File: config.mk
export PLATFORM = ihp-sg13g2
export DESIGN_NAME = capture_bank
export DESIGN_NICKNAME = d
export VERILOG_FILES = /design/src/rtl/capture_bank.sv
export SDC_FILE = /design/constraint.sdc
export NUM_CORES = 1
export LEC_CHECK = 0
export BUFFER_PORTS_ARGS = -buffer_cell sg13g2_buf_2
export CAP_MARGIN = 20
export CORE_AREA = 35 35 131 134
export DETAILED_ROUTE_END_ITERATION = 8
export DIE_AREA = 0 0 166 169
export PLACE_DENSITY = 0.77
export SLEW_MARGIN = 20
export SYNTH_ARGS = -nofsm -noshare
export SYNTH_HDL_FRONTEND = slang
export SYNTH_SLANG_ARGS = --single-unit
File: constraint.sdc
create_clock -name clk -period 1.5 [get_ports clk]
set_input_delay 0.075 -clock clk [delete_from_list [all_inputs] [get_ports clk]]
set_output_delay 0.075 -clock clk [all_outputs]
set_load 0.005 [all_outputs]
File: src/rtl/capture_bank.sv
// Bank of independent per-channel capture registers with a valid/ack handshake,
// sticky overrun flags and a shared count of accepted loads.
module capture_bank #(
   parameter int WIDTH    = 8,
   parameter int CHANNELS = 4,
   parameter int MODE     = 1,
   parameter int CNT_W    = 16
) (
   input  logic                      clk,
   input  logic                      reset,
   input  logic [CHANNELS*WIDTH-1:0] din,
   input  logic [CHANNELS-1:0]       en,
   input  logic [CHANNELS-1:0]       ack,
   input  logic                      clr_ovr,
   output logic [CHANNELS*WIDTH-1:0] dout,
   output logic [CHANNELS-1:0]       valid,
   output logic [CHANNELS-1:0]       overrun,
   output logic [CNT_W-1:0]          cap_count
);

   localparam int SUM_W = $clog2(CHANNELS + 1);
   localparam int ADD_W = (CNT_W > SUM_W) ? CNT_W : SUM_W;

   typedef enum logic {S_IDLE = 1'b0, S_HELD = 1'b1} state_t;

   state_t                    r_state     [CHANNELS];
   state_t                    w_state_nxt [CHANNELS];
   logic [CHANNELS-1:0]       w_load;
   logic [CHANNELS-1:0]       w_ovr_set;
   logic [CHANNELS-1:0]       r_ovr;
   logic [CHANNELS*WIDTH-1:0] r_dout;
   logic [CNT_W-1:0]          r_cnt;
   logic [SUM_W-1:0]          w_sum;
   logic [ADD_W-1:0]          w_cnt_add;

   always_ff @(posedge clk or posedge reset) begin
      if (reset) begin
         r_dout <= '0;
         r_ovr  <= '0;
         r_cnt  <= '0;
         for (int i = 0; i < CHANNELS; i++) r_state[i] <= S_IDLE;
      end else begin
         for (int i = 0; i < CHANNELS; i++) begin
            r_state[i] <= w_state_nxt[i];
            if (w_load[i]) r_dout[i*WIDTH +: WIDTH] <= din[i*WIDTH +: WIDTH];
         end
         // A new overrun event beats a simultaneous clear
         r_ovr <= w_ovr_set | (r_ovr & ~{CHANNELS{clr_ovr}});
         r_cnt <= w_cnt_add[CNT_W-1:0];
      end
   end

   always_comb begin
      w_sum = '0;
      for (int i = 0; i < CHANNELS; i++) begin
         w_state_nxt[i] = r_state[i];
         w_load[i]      = 1'b0;
         w_ovr_set[i]   = 1'b0;
         if (MODE == 1) begin
            case (r_state[i])
               S_IDLE: begin
                  if (en[i]) begin
                     w_load[i]      = 1'b1;
                     w_state_nxt[i] = S_HELD;
                  end
               end
               S_HELD: begin
                  if (en[i] && ack[i]) begin
                     w_load[i] = 1'b1;
                  end else if (ack[i]) begin
                     w_state_nxt[i] = S_IDLE;
                  end else if (en[i]) begin
                     w_ovr_set[i] = 1'b1;
                  end
               end
               default: w_state_nxt[i] = S_IDLE;
            endcase
         end else begin
            if (en[i]) begin
               w_load[i]      = 1'b1;
               w_state_nxt[i] = S_HELD;
            end else if (ack[i]) begin
               w_state_nxt[i] = S_IDLE;
            end
         end
         w_sum = w_sum + SUM_W'(w_load[i]);
      end
      // Widen both operands so a full-bank load never truncates before the wrap
      w_cnt_add = ADD_W'(r_cnt) + ADD_W'(w_sum);
   end

   always_comb begin
      valid = '0;
      for (int i = 0; i < CHANNELS; i++) valid[i] = (r_state[i] == S_HELD);
   end

   assign dout      = r_dout;
   assign overrun   = r_ovr;
   assign cap_count = r_cnt;

endmodule

==> results of run 1 <==
-- how the worst max path moves through the flow --
stage | start | end | slack [ns] | depth (start not counted)
floorplan | reset | cap_count[0] | 0.24 | 1
global placement | ack[2] | cap_count[5] | 0.16 | 8
detailed placement | valid[2] | cap_count[5] | 0.1 | 7
CTS | valid[2] | cap_count[8] | 0.08 | 7
global route | valid[2] | cap_count[4] | 0.03 | 7
finish | valid[2] | cap_count[5] | 0.13 | 7
-- cell type report --
class	instances	area, sq um
Timing Repair Buffer	118	1050
Multi-Input combinational cell	130	1630
Sequential cell	56	2740
Clock buffer	9	131
Fill cell	445	3420
Inverter	9	49.0
-- cell families (layout without fill, tap and decap cells) --
group                  count (synthesis)  after routing
XOR/XNOR                              19             19
AO/OA/AOI/OAI                         19             19
AND/OR/NAND/NOR                       60             60
buffers and inverters                 15            136
multiplexers                          32             32
flip-flops                            56             56
-- metal layers --
metal	routed length, um	track usage (%)	share of wire, %	vias up
Metal5	4	0	0.038	-
Metal4	134	0	1.3	2
Metal3	5060	8.38	48	25
Metal2	5300	11.6	50	870
Metal1	-	-	-	987
-- sequential cells by signal (all words and copies together) (netlist names) --
signal,count
dout,32
valid,4
overrun,4
cap_count,16
-- what timing repair did --
action | CTS | global route
resized for setup | 0 | 2
setup buffers | 0 | 3
setup endpoints to repair | 0 | 8
-- where the power goes --
part	switching, mW	internal (mW)	total [mW]
clock	0.287	0.221	0.508
combinational	0.334	0.374	0.708
sequential	0.131	2.32	2.45
total	0.752	2.92	3.67
-- per-stage QoR --
stage / hold slack (ns) / worst slack (ns) / area (sq um)
2_1_floorplan: 0.180 / 0.236 / 4470
3_3_place_gp: 0.266 / 0.156 / 5450
3_5_place_dp: 0.271 / 0.0951 / 5450
4_1_cts: 0.0200 / 0.0800 / 5580
5_1_grt: 0.00403 / 0.0262 / 5610
6_report: 0.0352 / 0.126 / 5610
-- synth_stat cells, types with 4 or more instances --
cell and n:
sg13g2_a21oi_1 5, sg13g2_nand4_1 7, sg13g2_nand3_1 5, sg13g2_mux2_1 32, sg13g2_nor3_1 9, sg13g2_and2_1 4, sg13g2_nand2b_1 4, sg13g2_nand2_1 17
sg13g2_dfrbpq_1 56, sg13g2_o21ai_1 10, sg13g2_inv_1 9, sg13g2_xnor2_1 6, sg13g2_nand2b_2 4, sg13g2_nor2_1 5, sg13g2_xor2_1 13
==> flow_metrics.py, run 1 <==
metrics = {
    "floorplanning": {
        "floorplan.io_pins": 99,
        "die_height_um": 169,
        "design.die.area_sq_mm": 0.0281,
        "tap_cells": 0,
        "rows": 25,
        "die_w_um": 166,
        "initial_utilization_pct": 49.6,
        "fp.coreArea_sq_mm": 0.00903,
    },
    "synthesis": {
        "synth.yosys.warnings": 1,
        "synth_compound_gate_area_share_pct": 4.09,
        "synth_ff_type": "sg13g2_dfrbpq_1",
        "synth.mux.area_fraction_pct": 13.0,
        "post_synth_main_area_contributors": "sg13g2_dfrbpq_1 (61%), sg13g2_mux2_1 (13%), sg13g2_xor2_1 (4.2%), sg13g2_nand2_1 (2.8%), sg13g2_o21ai_1 (2.0%)",
        "xor_xnor_portion_of_the_synthesized_cell_area_pct": 6.16,
        "synth_comb_area_leader": "simple AND/OR/NAND/NOR gates",
        "synthesis.area_per_instance_sq_um": 22.3,
        "synth.cell_area_sq_mm": 0.00447,
        "synth_top_area_share_pct": 61.3,
        "synth_seq_area_share_pct": 61.3,
        "post-synth-top-area-cell": "sg13g2_dfrbpq_1",
        "mappedNetlistNets": 244,
        "yosys.cell_types.count": 23,
        "synth_simple_gate_area_share_pct": 13.1,
        "synth.ff_latch_count": 56,
        "synthesis.instances": 201,
    },
    "finish": {
        "num-nets-final": 367,
        "layout-drive-gt1-share_pct": 36.6,
        "num_antenna_cells": 0,
        "post-route-util_pct": 62.2,
        "mostFrequentLayoutCell": "sg13g2_buf_2",
        "area_growth_pct": 25.4,
        "post_layout_nonfiller_instances": 322,
        "final_cell_mix": "sg13g2_buf_2 (100), sg13g2_dfrbpq_1 (56), sg13g2_mux2_1 (32), sg13g2_nand2_1 (17), sg13g2_buf_1 (17)",
    },
    "clocking": {
        "hold_buffers": 0,
        "tritoncts_clock_tree": "built",
        "tritoncts_num_sinks": 56,
        "tritoncts.num_buffers": 9,
        "clockBufferDepth": 2,
        "root_cell_of_the_clock_tree": "sg13g2_buf_4",
        "clock_input_transition_at_the_sequential_cells_of_the_worst_setup_and_hold_paths_ns": 0.05,
        "htreeDepth": 3,
        "worst_skew_pair.late_latency_ns": 0.23,
    },
    "power_and_ir_drop": {
        "vdd_drop_max_v": 0.0121,
        "pwr_density_cell_mw_per_mm2": 654,
        "power_leakage_nw": 251,
        "total_power_consumption_of_the_routed_design_mw": 3.67,
    },
    "worst_setup_path": {
        "critical-path-slowest-cell": "sg13g2_a221oi_1",
        "timing.reg2reg.worst_path_depth": 7,
        "crit_path_start_kind": "flip-flop",
        "worst_ep_arrival_time_ns": 1.48,
        "critical_path.reg2reg.startpoint": "valid[2]",
        "cp_num_buf_inv": 1,
        "path_max_fanout": 8,
        "r2r_slack_ns": 0.13,
        "timing.critical_path.slowest_cell_delay_ns": 0.25,
        "setup.worst_path.class": "reg -> reg",
        "timing.critical_path.cells": "nand2b_2, a22oi_1, o21ai_1, a221oi_1, buf_2, nor3_1, xor2_1",
        "largest_delay_share_family_worst_path": "compound AO/OA/AOI/OAI gates",
        "r2r_end": "cap_count[5]",
        "timing.critical_path.required_ns": 1.61,
        "crit_path_end_kind": "flip-flop",
    },
    "timing": {
        "timing.fmax_mhz": 728,
        "final_hold_violations": 0,
        "slew_margin_rel_pct": 90.1,
        "finalSetupViolations": 0,
        "final.min_clock_period_ns": 1.37,
        "period_share_pct": 91.6,
        "worst_max_slew_pin_slew_ns": 0.248,
        "max_fanout_violation_count": 0,
        "slew_violations": 0,
        "setup_repair_after_global_routing_missed_its_margin": "no",
        "clock-skew-final_ns": 0.00365,
        "fin_setup_tns_ns": 0,
    },
    "global_routing": {
        "grt_pass1_wl_mm": 14.8,
        "grt_antenna_before_repair": 0,
        "groute.usage.overall_pct": 4.90,
        "grt_pass1_vias": 1939,
        "grt_max_degree": 9,
        "gr-total-overflow": 0,
    },
    "min_path": {
        "worstHoldPathCells": 2,
        "hold_path.startpoint": "din[27]",
        "holdPathEnd": "dout[27]",
        "min-delay-path-class": "in -> reg",
    },
    "status": {
        "status": "completed",
    },
    "placed_design": {
        "place.gp.congestion": 0.555,
        "placed_cells": 310,
        "hpwl_mm": 8.90,
        "portBuffers": 98,
    },
    "routing": {
        "dr.pass1.iters": 4,
        "drc": 0,
        "route.detailed.vias_per_inst": 5.85,
        "number_of_vias_in_the_routed_layout": 1884,
        "ant_nets": 0,
        "drt-initial-drc-count": 110,
        "detail_route.wl_per_cell_um": 32.6,
        "detail_route.wirelength_mm": 10.5,
    },
    "flow_run": {
        "cap_viol_max_count": 0,
    },
}
Note: power is estimated with default switching activity, not from simulation.
==> run 2, diff against run 1 <==
- CAP_MARGIN: 20 -> not set
- CORE_AREA: 35 35 131 134 -> 35 35 127 130
- CTS_BUF_LIST: not set -> sg13g2_buf_8
- DIE_AREA: 0 0 166 169 -> 0 0 162 165
- PLACE_DENSITY: 0.77 -> 0.83
- clock period: 1.5 -> 1.62 ns (I/O delays scaled with it)
==> run 2 against run 1 <==
  * Sequential power down 7%
  * Die area down 4.7%
  * Count of clock-buffer cells in the layout unchanged
  * Worst hold slack better by 0.064 ns
  * Critical path depth unchanged
  * Global-route usage up 0.28 points
  * Critical path type unchanged
  * Fmax down 3.9%
==> flow_metrics.py, run 2 (synthesized netlist as in run 1, its figures left out) <==
metrics = {
    "status": {
        "status": "completed",
    },
    "timing": {
        "min_setup_slack_post_route_ns": 0.190,
        "slew_violations": 0,
        "period_share_pct": 88.3,
        "slew_margin_rel_pct": 90.1,
        "clock-skew-final_ns": 0.00138,
        "setup_repair_after_global_routing_missed_its_margin": "no",
        "final.min_clock_period_ns": 1.43,
        "max_fanout_violation_count": 0,
        "final_hold_violations": 0,
        "finalSetupViolations": 0,
        "timing.fmax_mhz": 699,
        "fin_setup_tns_ns": 0,
        "worst_max_slew_pin_slew_ns": 0.247,
    },
    "finish": {
        "final_design_area_no_fill_sq_mm": 0.00563,
        "area_growth_pct": 25.8,
        "final_cell_mix": "sg13g2_buf_2 (98), sg13g2_dfrbpq_1 (56), sg13g2_mux2_1 (32), sg13g2_nand2_1 (17), sg13g2_buf_1 (15)",
        "layout-drive-gt1-share_pct": 36.0,
        "num-nets-final": 362,
        "fillCellCount": 390,
        "num_antenna_cells": 0,
        "post-route-util_pct": 67.7,
        "mostFrequentLayoutCell": "sg13g2_buf_2",
        "max_reg_flops": 32,
    },
    "worst_setup_path": {
        "crit_path_start_kind": "flip-flop",
        "r2r_slack_ns": 0.19,
        "r2r_end": "cap_count[2]",
        "timing.critical_path.required_ns": 1.67,
        "critical_path.reg2reg.startpoint": "valid[2]",
        "cp-startpoint": "valid[2]",
        "path_max_fanout": 8,
        "worst_ep_arrival_time_ns": 1.48,
        "timing.reg2reg.worst_path_depth": 7,
        "setup.worst_path.end": "cap_count[2]",
        "setup.worst_path.class": "reg -> reg",
        "crit_path_end_kind": "flip-flop",
    },
    "routing": {
        "detail_route.wirelength_mm": 10.3,
        "ant_nets": 0,
        "drt-initial-drc-count": 128,
        "number_of_vias_in_the_routed_layout": 1824,
        "drc": 0,
        "detail_route.wl_per_cell_um": 32.4,
        "dr.pass1.iters": 4,
        "route.detailed.vias_per_inst": 5.75,
    },
    "floorplanning": {
        "fp.coreArea_sq_mm": 0.00832,
        "rows": 24,
        "floorplan.io_pins": 99,
        "tap_cells": 0,
        "die_w_um": 162,
        "design.die.area_sq_mm": 0.0267,
        "initial_utilization_pct": 53.8,
        "die_height_um": 165,
    },
    "min_path": {
        "min-delay-path-class": "in -> reg",
    },
    "placed_design": {
        "portBuffers": 98,
        "hpwl_mm": 8.62,
        "place_worst_setup_slack_ns": 0.196,
        "postPlaceCellArea_sq_mm": 0.00542,
        "place.gp.congestion": 0.536,
    },
    "clocking": {
        "number_of_instances_resized_during_post_cts_repair": 0,
        "hold_buffers": 0,
        "htreeDepth": 3,
        "root_cell_of_the_clock_tree": "sg13g2_buf_8",
        "tritoncts_clock_tree": "built",
        "clockBufferDepth": 2,
        "tritoncts_num_sinks": 56,
        "tritoncts.num_buffers": 9,
        "clock_input_transition_at_the_sequential_cells_of_the_worst_setup_and_hold_paths_ns": 0.03,
        "worst_skew_pair.late_latency_ns": 0.17,
        "postCtsSetupBuffers": 0,
    },
    "global_routing": {
        "gr-total-overflow": 0,
        "grt_antenna_before_repair": 0,
        "grt_pass1_vias": 1931,
        "grt_max_degree": 9,
        "grt_pass1_wl_mm": 14.6,
        "groute.usage.overall_pct": 5.18,
    },
    "power_and_ir_drop": {
        "power_leakage_nw": 208,
        "pwr_density_cell_mw_per_mm2": 641,
        "vdd_drop_max_v": 0.00625,
    },
    "flow_run": {
        "cap_viol_max_count": 0,
    },
}
==> run 2: worst min path at each step <==
stage                  startpoint            end  slack, ns  depth (start not counted)
global placement    cap_count[15]  cap_count[15]       0.27                          1
floorplan                   en[0]       valid[0]       0.19                          2
detailed placement  cap_count[15]  cap_count[15]       0.27                          1
finish                    din[27]       dout[27]        0.1                          2
global route              din[12]       dout[12]       0.09                          2
CTS                        din[7]        dout[7]       0.09                          2
==> run 2: layout make-up <==
type,count,area [sq um],area share [%]
multi-input cells,130,1630,28.9
repair buffers,113,998,17.7
flip-flops and latches,56,2740,48.7
inverters,9,49.0,0.870
clock buffers,9,212,3.77
==> run 2: layer usage <==
metal	GRT usage [%]	routed length, um	vias up
Metal5	0	0	-
Metal4	0	139	0
Metal1	-	-	974
Metal3	8.85	4900	25
Metal2	12.2	5210	825
==> run 2: stage by stage <==
stage	cells	power (mW)	hold slack [ns]
after floorplan	201	2.61	0.186
after global placement	308	2.91	0.267
after detailed placement	308	2.93	0.268
after CTS	317	3.65	0.0878
after global routing	317	3.76	0.0869
final	317	3.60	0.0989
==> run 2: report_power, final <==
group	total, mW	internal [mW]	switching [mW]
clock network	0.706	0.409	0.297
logic	0.624	0.323	0.301
registers	2.27	2.16	0.118
==> run 2: worst max-delay path: stages, from the launching register on <==
cell	delay, ns
sg13g2_dfrbpq_1	0.19
sg13g2_nand2b_2	0.09
sg13g2_a22oi_1	0.18
sg13g2_o21ai_1	0.14
sg13g2_a221oi_1	0.25
sg13g2_buf_1	0.24
sg13g2_nor3_1	0.11
sg13g2_xor2_1	0.11
==> run 3, diff against run 2 <==
- RECOVER_POWER: not set -> 50
==> run 3 against run 2 <==
  * Fmax about the same
  * First-iteration DRC count down 1.6%
  * Non-clock buffer count unchanged
  * Die area unchanged
  * Setup slack worse by 0.0010 ns
  * Sequential power about the same
  * Cell area down 1.5%
  * Count of clock-buffer cells in the layout unchanged
  * Final cell count unchanged
  * Largest cell class unchanged
==> flow_metrics.py, run 3 (synthesized netlist as in run 1, its figures left out) <==
metrics = {
    "routing": {
        "ant_nets": 0,
        "dr.pass1.iters": 4,
        "number_of_vias_in_the_routed_layout": 1827,
        "route.detailed.vias_per_inst": 5.76,
        "drt-initial-drc-count": 126,
        "drc": 0,
        "maxUsedRoutingLayer": "Metal4",
        "detail_route.wl_per_cell_um": 32.1,
        "detail_route.wirelength_mm": 10.2,
        "route.metal3.wl_mm": 4.85,
        "metal4RoutedLength_um": 162,
        "drt-metal2-wl_mm": 5.16,
    },
    "timing": {
        "final.min_clock_period_ns": 1.43,
        "timing.fmax_mhz": 699,
        "fin_setup_tns_ns": 0,
        "clock-skew-final_ns": 0.00156,
        "max_fanout_violation_count": 0,
        "setup_repair_after_global_routing_missed_its_margin": "no",
        "final_hold_violations": 0,
        "worst_max_slew_pin_slew_ns": 0.247,
        "period_share_pct": 88.3,
        "min_setup_slack_post_route_ns": 0.189,
        "slew_violations": 0,
        "finalSetupViolations": 0,
        "slew_margin_rel_pct": 90.1,
    },
    "placed_design": {
        "hpwl_mm": 8.62,
        "portBuffers": 98,
        "place.gp.congestion": 0.536,
        "place_worst_setup_slack_ns": 0.196,
        "placed_cells": 308,
    },
    "worst_setup_path": {
        "worst_ep_arrival_time_ns": 1.48,
        "path_max_fanout": 8,
        "crit_path_start_kind": "flip-flop",
        "setup.worst_path.class": "reg -> reg",
        "cp-startpoint": "valid[2]",
        "r2r_slack_ns": 0.19,
        "timing.reg2reg.worst_path_depth": 7,
        "timing.critical_path.required_ns": 1.67,
        "crit_path_end_kind": "flip-flop",
        "critical_path.reg2reg.startpoint": "valid[2]",
    },
    "clocking": {
        "hold_buffers": 0,
        "worst_skew_pair.late_latency_ns": 0.17,
        "number_of_instances_resized_during_post_cts_repair": 0,
        "tritoncts_clock_tree": "built",
        "root_cell_of_the_clock_tree": "sg13g2_buf_8",
        "tritoncts_num_sinks": 56,
        "tritoncts.num_buffers": 9,
        "htreeDepth": 3,
        "postCtsSetupBuffers": 0,
        "clockBufferDepth": 2,
        "clock_input_transition_at_the_sequential_cells_of_the_worst_setup_and_hold_paths_ns": 0.03,
    },
    "global_routing": {
        "grt_max_degree": 9,
        "groute.usage.overall_pct": 5.18,
        "grt_pass1_wl_mm": 14.6,
        "grt_antenna_before_repair": 0,
        "gr-total-overflow": 0,
        "grt_pass1_vias": 1931,
    },
    "min_path": {
        "hold_path.startpoint": "din[27]",
        "worstHoldPathCells": 2,
        "min-delay-path-class": "in -> reg",
    },
    "finish": {
        "mostFrequentLayoutCell": "sg13g2_buf_1",
        "post_layout_nonfiller_instances": 317,
        "max_reg_flops": 32,
        "fillCellCount": 415,
        "num_antenna_cells": 0,
        "num-nets-final": 362,
        "layout-drive-gt1-share_pct": 22.4,
        "final_cell_mix": "sg13g2_buf_1 (57), sg13g2_dfrbpq_1 (56), sg13g2_buf_2 (56), sg13g2_mux2_1 (32), sg13g2_nand2_1 (17)",
        "area_growth_pct": 24.0,
    },
    "floorplanning": {
        "design.die.area_sq_mm": 0.0267,
        "die_height_um": 165,
        "initial_utilization_pct": 53.8,
        "die_w_um": 162,
        "floorplan.io_pins": 99,
        "fp.coreArea_sq_mm": 0.00832,
        "tap_cells": 0,
        "rows": 24,
    },
    "power_and_ir_drop": {
        "pwr_density_cell_mw_per_mm2": 645,
        "vdd_drop_max_v": 0.00625,
        "total_power_consumption_of_the_routed_design_mw": 3.58,
        "power_leakage_nw": 206,
    },
    "flow_run": {
        "cap_viol_max_count": 0,
    },
    "status": {
        "status": "completed",
    },
}
==> run 3: area by class of cell <==
| class | instances | area [sq um] | area share, % |
|---|---|---|---|
| clock buffers | 9 | 212 | 3.83 |
| flip-flops and latches | 56 | 2740 | 49.5 |
| inverters | 9 | 49.0 | 0.883 |
| multi-input cells | 130 | 1620 | 29.2 |
| repair buffers | 113 | 922 | 16.6 |
==> run 3: final timing paths <==
check                                endpoint
worst max-delay path             cap_count[2]
worst min-delay path                 dout[27]
worst max register to register   cap_count[2]
worst min register to register  cap_count[15]
max in group asynchronous             dout[8]
min in group asynchronous             dout[1]
==> run 3: metal layers <==
layer,global-route usage (%),vias to the layer above
Metal5,0,-
Metal4,0,0
Metal3,8.85,31
Metal2,12.2,823
Metal1,-,973
==> run 3: worst max-delay path, stage by stage, from the launching register on <==
cell             delay, ns
sg13g2_dfrbpq_1       0.19
sg13g2_nand2b_2       0.10
sg13g2_a22oi_1        0.18
sg13g2_o21ai_1        0.14
sg13g2_a221oi_1       0.25
sg13g2_buf_1          0.24
sg13g2_nor3_1         0.11
sg13g2_xor2_1         0.11
==> run 3: power by group <==
group | internal [mW] | total (mW) | switching (mW)
Combinational | 0.295 | 0.596 | 0.301
Sequential | 2.16 | 2.27 | 0.117
Clock | 0.409 | 0.706 | 0.298
==> run 3: through the flow <==
stage                     util (%)  hold slack, ns  instance area [sq um]
final                         66.7           0.100                   5550
after global routing          66.7          0.0869                   5550
after CTS                     67.7          0.0878                   5630
after detailed placement      65.1           0.268                   5420
after global placement        65.1           0.267                   5420
after floorplan                  -           0.186                   4470
